==> src/rtl/signed_bcd_display.sv <==
// signed_bcd_display: signed 8-bit count to sign + 3 BCD digits on a
// 4-digit multiplexed common-anode 7-segment display.
// The magnitude is taken by two's complement, then converted with a
// sequential shift-add-3 (double-dabble) FSM: IDLE -> SHIFT x8 -> LATCH.
// Optional build macro LEADING_ZERO_BLANK_EN: blank leading zero digits
// (hundreds, and tens when hundreds is also zero); ones always shown.
module signed_bcd_display #(
   parameter int REFRESH_DIV = 100000,
   parameter int CNT_W       = 17
) (
   input  logic       clk,
   input  logic       rst,
   input  logic       start,
   input  logic [7:0] value_in,
   output logic       busy,
   output logic       done,
   output logic [3:0] an,
   output logic [6:0] seg
);

   typedef enum logic [1:0] {IDLE, SHIFT, LATCH} state_t;

   localparam logic [6:0] SEG_BLANK = 7'b1111111;
   localparam logic [6:0] SEG_MINUS = 7'b0111111;

   state_t           state;
   logic             sign_r;
   logic [7:0]       mag;
   logic [11:0]      bcd;
   logic [11:0]      bcd_adj;
   logic [2:0]       shift_cnt;
   logic             disp_sign;
   logic [11:0]      disp_bcd;
   logic [CNT_W-1:0] ref_cnt;
   logic [1:0]       scan_idx;
   logic [1:0]       idx_next;
   logic [3:0]       an_next;
   logic [6:0]       seg_next;

   // BCD digit to active-low gfedcba pattern; out-of-range codes are blank
   function automatic logic [6:0] seg7(input logic [3:0] d);
      case (d)
         4'd0:    seg7 = 7'b1000000;
         4'd1:    seg7 = 7'b1111001;
         4'd2:    seg7 = 7'b0100100;
         4'd3:    seg7 = 7'b0110000;
         4'd4:    seg7 = 7'b0011001;
         4'd5:    seg7 = 7'b0010010;
         4'd6:    seg7 = 7'b0000010;
         4'd7:    seg7 = 7'b1111000;
         4'd8:    seg7 = 7'b0000000;
         4'd9:    seg7 = 7'b0010000;
         default: seg7 = SEG_BLANK;
      endcase
   endfunction

   // Add-3 correction of every BCD nibble that is 5 or more, ahead of the shift
   always_comb begin
      bcd_adj = bcd;
      for (int unsigned i = 0; i < 3; i++) begin
         if (bcd[i*4 +: 4] >= 4'd5)
            bcd_adj[i*4 +: 4] = bcd[i*4 +: 4] + 4'd3;
      end
   end

   // Conversion FSM: capture magnitude, eight shift-add-3 steps, latch to display
   always_ff @(posedge clk or posedge rst) begin
      if (rst) begin
         state     <= IDLE;
         sign_r    <= 1'b0;
         mag       <= '0;
         bcd       <= '0;
         shift_cnt <= '0;
         disp_sign <= 1'b0;
         disp_bcd  <= '0;
         busy      <= 1'b0;
         done      <= 1'b0;
      end else begin
         done <= 1'b0;
         case (state)
            IDLE: begin
               if (start) begin
                  sign_r    <= value_in[7];
                  mag       <= value_in[7] ? (~value_in + 8'd1) : value_in;
                  bcd       <= '0;
                  shift_cnt <= '0;
                  busy      <= 1'b1;
                  state     <= SHIFT;
               end
            end
            SHIFT: begin
               bcd       <= {bcd_adj[10:0], mag[7]};
               mag       <= {mag[6:0], 1'b0};
               shift_cnt <= shift_cnt + 3'd1;
               if (shift_cnt == 3'd7)
                  state <= LATCH;
            end
            LATCH: begin
               disp_sign <= sign_r;
               disp_bcd  <= bcd;
               done      <= 1'b1;
               busy      <= 1'b0;
               state     <= IDLE;
            end
            default: state <= IDLE;
         endcase
      end
   end

   // Select anode and segment pattern for the digit the scan moves to next
   always_comb begin
      idx_next = scan_idx + 2'd1;
      an_next  = ~(4'b0001 << idx_next);
      seg_next = SEG_BLANK;
      case (idx_next)
         2'd3: seg_next = disp_sign ? SEG_MINUS : SEG_BLANK;
         2'd2: begin
            seg_next = seg7(disp_bcd[11:8]);
`ifdef LEADING_ZERO_BLANK_EN
            if (disp_bcd[11:8] == 4'd0)
               seg_next = SEG_BLANK;
`endif
         end
         2'd1: begin
            seg_next = seg7(disp_bcd[7:4]);
`ifdef LEADING_ZERO_BLANK_EN
            if (disp_bcd[11:8] == 4'd0 && disp_bcd[7:4] == 4'd0)
               seg_next = SEG_BLANK;
`endif
         end
         default: seg_next = seg7(disp_bcd[3:0]);
      endcase
   end

   // Free-running refresh divider; an/seg are registered on the wrap edge
   always_ff @(posedge clk or posedge rst) begin
      if (rst) begin
         ref_cnt  <= '0;
         scan_idx <= '0;
         an       <= 4'b1111;
         seg      <= SEG_BLANK;
      end else if (ref_cnt == CNT_W'(REFRESH_DIV - 1)) begin
         ref_cnt  <= '0;
         scan_idx <= idx_next;
         an       <= an_next;
         seg      <= seg_next;
      end else begin
         ref_cnt <= ref_cnt + CNT_W'(1);
      end
   end

endmodule

==> config.mk <==
export PLATFORM = asap7
export DESIGN_NAME = signed_bcd_display
export DESIGN_NICKNAME = d
export VERILOG_FILES = /design/src/rtl/signed_bcd_display.sv
export SDC_FILE = /design/constraint.sdc
export NUM_CORES = 1
export LEC_CHECK = 0
export BUFFER_PORTS_ARGS = -buffer_cell BUFx4_ASAP7_75t_R
export CORE_UTILIZATION = 60
export CORNER = TC
export DETAILED_ROUTE_END_ITERATION = 12
export HOLD_SLACK_MARGIN = 2.0
export PLACE_DENSITY = 0.91
export SLEW_MARGIN = 30
export SYNTH_ARGS = -nofsm -noshare
export SYNTH_HDL_FRONTEND = slang
export SYNTH_SLANG_ARGS = --single-unit
==> constraint.sdc <==
# times in ps, capacitances in fF
create_clock -name clk -period 380 [get_ports clk]
set_input_delay 38 -clock clk [delete_from_list [all_inputs] [get_ports clk]]
set_output_delay 38 -clock clk [all_outputs]
set_load 1 [all_outputs]
==> qor.csv, run 1 <==
stage;metric;value;unit
clock_network;cts_max_level;3;
min_path;hold_class;input pin to async pin;
clock_network;clk_latency;64;ps
outcome;status;completed;
clock_network;cts_buffer_depth;2;
synthesis;ys_seq_area_frac;0.451;
die;design.die.area;143;µm²
placement;routabilityCongestion;0.553;
global_routing;grt_pass1_vias;3674;
die;num_rows;36;
clock_network;cts.clk_slew.worst_paths;36;ps
power_and_ir_drop;powerDensity;13400;nW/µm²
route;drt-total-wl;949;µm
die;die_w;12.0;µm
synthesis;syn_inst;418;
critical_path;crit_slowest_cell;DFFASRHQNx1;
critical_path;crit_fanout;6;
finish;diodes;0;
critical_path;critical_path_class;flop to flop;
die;core_area;96.6;µm²
sta;min_period_over_period;0.923;
power_and_ir_drop;power.share.clock;0.132;
global_routing;overflow;0;
finish;final_cell_mix;DFFASRHQNx1, TIEHIx1, INVx1;
critical_path;cp_cell_sequence;OR5x1 > OR5x1 > OR3x1 > OR3x1 > OAI21x1 > AND3x2;
sta;grt_setup_unrepaired;no;
global_routing;grt_pass1_wl;1620;µm
sta;hold_viol_final;0;
clock_network;root_buffer;BUFx2;
clock_network;cts_setup_buffers;0;
sta;slew_violations;0;
power_and_ir_drop;seqPwrFrac;0.395;
power_and_ir_drop;ir_drop;0.00500;V
critical_path;crit_arrival;398;ps
sta;clock_skew;6.40;ps
global_routing;grt_start_max_net_pins;32;
sta;fin_crit;351;ps
die;start_util;0.617;
run;cap_violations;0;
power_and_ir_drop;switchingPower;0.000381;W
critical_path;cp_top_family;simple AND/OR/NAND/NOR gates;
route;drc;0;
sta;finalSetupTns;0;ps
clock_network;clock_sinks;71;
synthesis;netlist_area;59.6;µm²
placement;dp_cells;562;
finish;final.fill_count;465;
route;antenna_left;0;
route;vias_per_cell;6.76;
synthesis;async_flop_share;1.00;
critical_path;startpoint;ref_cnt[0];
finish;area_delta_synth_final;12.7;%
route;drtIter0Drc;99;
synthesis;synth_flop_cell;DFFASRHQNx1;
sta;relSlewSlack;0.504;
placement;hpwl;724;µm
route;drtPass1Iterations;4;
clock_network;hold_buffers;2;
sta;max_freq;2850;MHz
finish;instances_no_fill;580;
synthesis;ys_types;30;
die;io_pins;24;
sta;setup_viol;0;
clock_network;cts_buffers;9;
critical_path;path_buf_inv;0;
critical_path;crit_path_start_kind;flop;
critical_path;cpPeakStageDelay;83;ps
power_and_ir_drop;leakage;47.6;nW
clock_network;post_cts_resized;0;
finish;drive_above_1_share;0.274;
synthesis;yosysWarnings;1;
clock_network;cts_tree;done;
synthesis;synth_seq_cells;71;
synthesis;avgSynthCellArea;0.143;µm²
power_and_ir_drop;finalPower;0.000900;W
power_and_ir_drop;intPower;0.000519;W
critical_path;timing.rr.start;ref_cnt[0];
critical_path;critPathRequiredTime;428;ps
die;die_h;12.0;µm
finish;final_nets;515;
power_and_ir_drop;switching_share;0.423;
route;vias;3920;
sta;tightest_slew;159;ps
placement;portBuffers;23;
route;post_drt_wl_per_cell;1.64;µm
power_and_ir_drop;comb_power_share;0.473;
critical_path;endpoint_kind;flop;
global_routing;track_usage;0.0872;
## worst paths after layout
kind	end	slack, ps	cells after the start
hold / removal	scan_idx[1]	10	3
min in group clk	mag[0]	12	4
setup / recovery	ref_cnt[16]	29	6
hold reg to reg	mag[2]	54	1
max in group asynchronous	bcd[9]	274	4
setup reg to reg	ref_cnt[16]	29	6
## cells by family (layout without fill, tap and decap cells)
| family | after synthesis | count (layout) | share of synthesized area |
|---|---|---|---|
| other cells | 1 | 71 | 0.000733 |
| xor+xnor | 22 | 22 | 0.0594 |
| flops | 71 | 71 | 0.451 |
| compound gates | 132 | 132 | 0.237 |
| buf+inv | 72 | 92 | 0.0665 |
| simple gates | 120 | 120 | 0.185 |
## power by group through the flow
| stage | logic [W] | registers (W) | clock network [W] |
|---|---|---|---|
| 2_1_floorplan | 0.000463 | 0.000294 | 0 |
| 3_3_place_gp | 0.000414 | 0.000357 | 0 |
| 3_5_place_dp | 0.000423 | 0.000360 | 0 |
| 4_1_cts | 0.000424 | 0.000354 | 0.000121 |
| 5_1_grt | 0.000445 | 0.000361 | 0.000127 |
| 6_report | 0.000425 | 0.000355 | 0.000119 |
## synthesized netlist by cell type (2+ instances only)
| master | n | area, µm² |
|---|---|---|
| OR2x2 | 11 | 0.962 |
| INVx1 | 44 | 1.92 |
| OR4x1 | 3 | 0.306 |
| BUFx2 | 28 | 2.04 |
| AO22x1 | 4 | 0.525 |
| XOR2x2 | 10 | 1.60 |
| OR3x1 | 19 | 1.66 |
| NAND2x1 | 32 | 2.80 |
| OA21x2 | 33 | 3.37 |
| AOI22x1 | 2 | 0.292 |
| AND2x2 | 18 | 1.57 |
| OAI21x1 | 19 | 2.22 |
| XNOR2x2 | 11 | 1.76 |
| AND4x1 | 6 | 0.612 |
| OA211x2 | 5 | 0.583 |
| NAND3x1 | 3 | 0.481 |
| OAI22x1 | 10 | 1.46 |
| AO21x1 | 42 | 3.67 |
| AO32x1 | 3 | 0.350 |
| AOI21x1 | 12 | 1.40 |
| DFFASRHQNx1 | 71 | 26.9 |
| AND3x1 | 14 | 1.22 |
| NOR2x1 | 8 | 0.700 |
| OR5x1 | 4 | 0.467 |
## routing by layer
layer	wire length, µm	track usage	up-vias
M7	0	0	-
M6	0	0	0
M5	16	0.0188	0
M4	74	0.0256	19
M3	510	0.188	173
M2	348	0.193	2211
M1	-	-	1517
## worst reg2reg max path: cells and delay by family (launching register included)
kind | cells | stage delay, ps
AO/OA/AOI/OAI | 1 | 16
AND/OR/NAND/NOR | 5 | 236
flip-flops | 1 | 83
## flip-flops by register name, indices dropped and copies added (netlist names)
register / flops
disp_bcd: 12
scan_idx: 2
bcd: 12
ref_cnt: 17
state: 2
seg: 7
busy: 1
disp_sign: 1
an: 4
done: 1
shift_cnt: 3
mag: 8
sign_r: 1
## cell type report
class,count,area [µm²],area share
well taps,72,2.10,0.0312
clock inverters,5,0.394,0.00586
repair buffers,33,3.18,0.0473
flip-flops and latches,71,26.9,0.401
clock buffers,10,0.860,0.0128
tie cells,71,3.11,0.0462
multi-input cells,274,28.7,0.427
inverters,44,1.94,0.0289
## per-stage QoR
stage / util / hold slack (ps) / instance area (µm²) / worst slack (ps)
after floorplan: - / 42.3 / 62.7 / 34.4
after global placement: 0.681 / 56.1 / 65.7 / 42.8
after detailed placement: 0.681 / 56.3 / 65.7 / 35.9
after CTS: 0.695 / 3.51 / 67.1 / 29.7
after global routing: 0.696 / 5.30 / 67.2 / 19.2
final: 0.696 / 9.71 / 67.2 / 29.1
No activity file was read; power rests on OpenSTA's default activity.
==> run 2, diff against run 1 <==
--- a/config.mk
+++ b/config.mk
@@ -6,11 +6,13 @@
 export NUM_CORES = 1
 export LEC_CHECK = 0
 export BUFFER_PORTS_ARGS = -buffer_cell BUFx4_ASAP7_75t_R
-export CORE_UTILIZATION = 60
+export CELL_PAD_IN_SITES_DETAIL_PLACEMENT = 1
+export CELL_PAD_IN_SITES_GLOBAL_PLACEMENT = 2
+export CORE_UTILIZATION = 42
 export CORNER = TC
 export DETAILED_ROUTE_END_ITERATION = 12
 export HOLD_SLACK_MARGIN = 2.0
-export PLACE_DENSITY = 0.91
+export PLACE_DENSITY = 0.92
 export SLEW_MARGIN = 30
 export SYNTH_ARGS = -nofsm -noshare
 export SYNTH_HDL_FRONTEND = slang
==> run 2 against run 1 <==
Against the previous run: count of clock-buffer cells in the layout up 5; final area up 1.4%; critical path depth unchanged; die area up 35%; clock power up 34%; largest power group unchanged.
==> qor.csv, run 2 (synthesis gave the netlist of run 1 again) <==
stage;metric;value;unit;change
outcome;status;completed;;
die;die_w;13.9;µm;+16%
finish;diodes;0;;unchanged
finish;regMostFlops;ref_cnt;;
power_and_ir_drop;seqPwrFrac;0.377;;-0.018
sta;relSlewSlack;0.552;;+0.0477
route;antenna_left;0;;unchanged
critical_path;crit_path_start_kind;flop;;
placement;dp_cells;577;;+2.7%
finish;largest_reg_flops;17;;unchanged
clock_network;clk_latency;64;ps;about the same
critical_path;cp_cell_sequence;OR5x1 > OR5x1 > OR3x1 > OR3x1 > OAI21x1 > AND3x2;;
critical_path;crit_slowest_cell;DFFASRHQNx1;;
finish;final_cell_mix;DFFASRHQNx1, TIEHIx1, INVx1;;
clock_network;clock_sinks;71;;unchanged
power_and_ir_drop;switching_share;0.404;;-0.0191
sta;clock_skew;3.74;ps;-2.66 ps
clock_network;cts.clk_slew.worst_paths;23;ps;-13 ps
die;design.die.area;194;µm²;+35%
global_routing;track_usage;0.0728;;-0.0144
finish;final_nets;514;;-0.19%
sta;grt_setup_unrepaired;no;;
die;die_h;13.9;µm;+16%
clock_network;cts_setup_buffers;0;;unchanged
critical_path;timing.rr.start;ref_cnt[0];;
placement;portBuffers;23;;unchanged
critical_path;crit_arrival;397;ps;-2 ps
power_and_ir_drop;intPower;0.000564;W;+8.7%
critical_path;critPathRequiredTime;427;ps;about the same
finish;post-route-util;0.494;;-0.202
route;drc;0;;unchanged
clock_network;cts_buffers;9;;unchanged
critical_path;startpoint;ref_cnt[0];;
sta;fin_crit;350;ps;-0.939 ps
global_routing;overflow;0;;unchanged
finish;top_regs;ref_cnt x17, bcd x12, disp_bcd x12;;
power_and_ir_drop;leakage;48.5;nW;+1.9%
finish;drive_above_1_share;0.274;;unchanged
finish;instances_no_fill;594;;+2.4%
die;io_pins;24;;unchanged
sta;max_freq;2860;MHz;+0.27%
critical_path;cpPeakStageDelay;79;ps;-4 ps
route;drtPass1Iterations;2;;-2
power_and_ir_drop;power.share.clock;0.169;;+0.037
sta;hold_viol_final;0;;unchanged
critical_path;crit_fanout;6;;unchanged
route;dr_wl_m4;53;µm;-28%
clock_network;cts_tree;done;;
power_and_ir_drop;powerDensity;13900;nW/µm²;+3.8%
sta;finalSetupTns;0;ps;unchanged
route;vias_per_cell;6.62;;-2.0%
global_routing;grt_pass1_wl;1810;µm;+12%
global_routing;grt_start_max_net_pins;28;;-13%
finish;final.fill_count;913;;+96%
sta;setup_viol;0;;unchanged
clock_network;root_buffer;BUFx4;;
route;m2Wirelength;434;µm;+25%
die;core_area;138;µm²;+43%
power_and_ir_drop;comb_power_share;0.454;;-0.019
sta;tightest_slew;143;ps;-15.3 ps
sta;slew_violations;0;;unchanged
run;cap_violations;0;;unchanged
power_and_ir_drop;ir_drop;0.00334;V;-33%
route;drtIter0Drc;110;;+11%
critical_path;endpoint_kind;flop;;
sta;min_period_over_period;0.921;;-0.00247
route;vias;3934;;+0.36%
power_and_ir_drop;switchingPower;0.000382;W;+0.44%
finish;stdcell_area;68.1;µm²;+1.4%
placement;hpwl;795;µm;+9.8%
clock_network;cts_buffer_depth;2;;unchanged
route;post_drt_wl_per_cell;1.83;µm;+12%
route;dr.max_layer_used;M5;;
global_routing;grt_pass1_vias;3802;;+3.5%
die;start_util;0.432;;-0.185
die;num_rows;43;;+19%
placement;post_dp_cell_area;66.2;µm²;+0.75%
route;drt-total-wl;1090;µm;+14%
min_path;hold_class;input pin to async pin;;
critical_path;critical_path_class;flop to flop;;
finish;area_delta_synth_final;14.2;%;
placement;routabilityCongestion;0.521;;-5.8%
route;wl_m3;573;µm;+12%
clock_network;cts_max_level;3;;unchanged
run 2: changes by cell type in the layout (fill, tap and decap cells not counted), sizes merged:
cell	before	now
BUF	43	47
INV	49	45
run 2: worst paths after layout:
check / to / slack [ps] / cells after the start
max: ref_cnt[16] / 30 / 6
min: ref_cnt[6] / 6 / 2
max reg2reg: ref_cnt[16] / 30 / 6
min reg2reg: mag[0] / 56 / 1
max in group asynchronous: mag[7] / 271 / 3
min in group clk: sign_r / 8 / 2
run 2: what timing repair did:
action | 4_1_cts | 5_1_grt
hold endpoints to repair | 1 | 0
hold buffers | 1 | 0
resized for setup | 0 | 0
run 2: power by group through the flow:
| stage | clock network [W] | logic [W] | registers [W] |
|---|---|---|---|
| 2_1_floorplan | 0 | 0.000463 | 0.000294 |
| 3_3_place_gp | 0 | 0.000423 | 0.000360 |
| 3_5_place_dp | 0 | 0.000429 | 0.000363 |
| 4_1_cts | 0.000162 | 0.000431 | 0.000357 |
| 5_1_grt | 0.000170 | 0.000454 | 0.000364 |
| 6_report | 0.000160 | 0.000429 | 0.000357 |
run 2: metal layers:
metal,track usage,vias up
M1,-,1516
M2,0.158,2278
M3,0.152,122
M4,0.0191,18
M5,0.0261,0
M6,0,0
M7,0,-
run 2: critical path, delay by kind of cell, from the launching register on:
family          cells  cell delay [ps]
simple gates        5              237
compound gates      1               16
flops               1               79
run 2: final cells by class:
class	instances	area (µm²)	share of cell area
Multi-Input combinational cell	274	28.7	0.421
Sequential cell	71	26.9	0.395
Timing Repair Buffer	32	3.12	0.0458
Tie cell	71	3.11	0.0456
Tap cell	86	2.51	0.0368
Inverter	44	1.94	0.0285
Clock buffer	15	1.72	0.0253
Clock inverter	1	0.102	0.00150
run 2: through the flow:
stage	setup WS [ps]	total power [W]	hold slack, ps
after floorplan	34.4	0.000757	42.3
after global placement	40.4	0.000783	56.4
after detailed placement	34.6	0.000792	57.2
after CTS	30.7	0.000951	5.92
after global routing	17.9	0.000988	4.38
final	30.1	0.000946	6.24
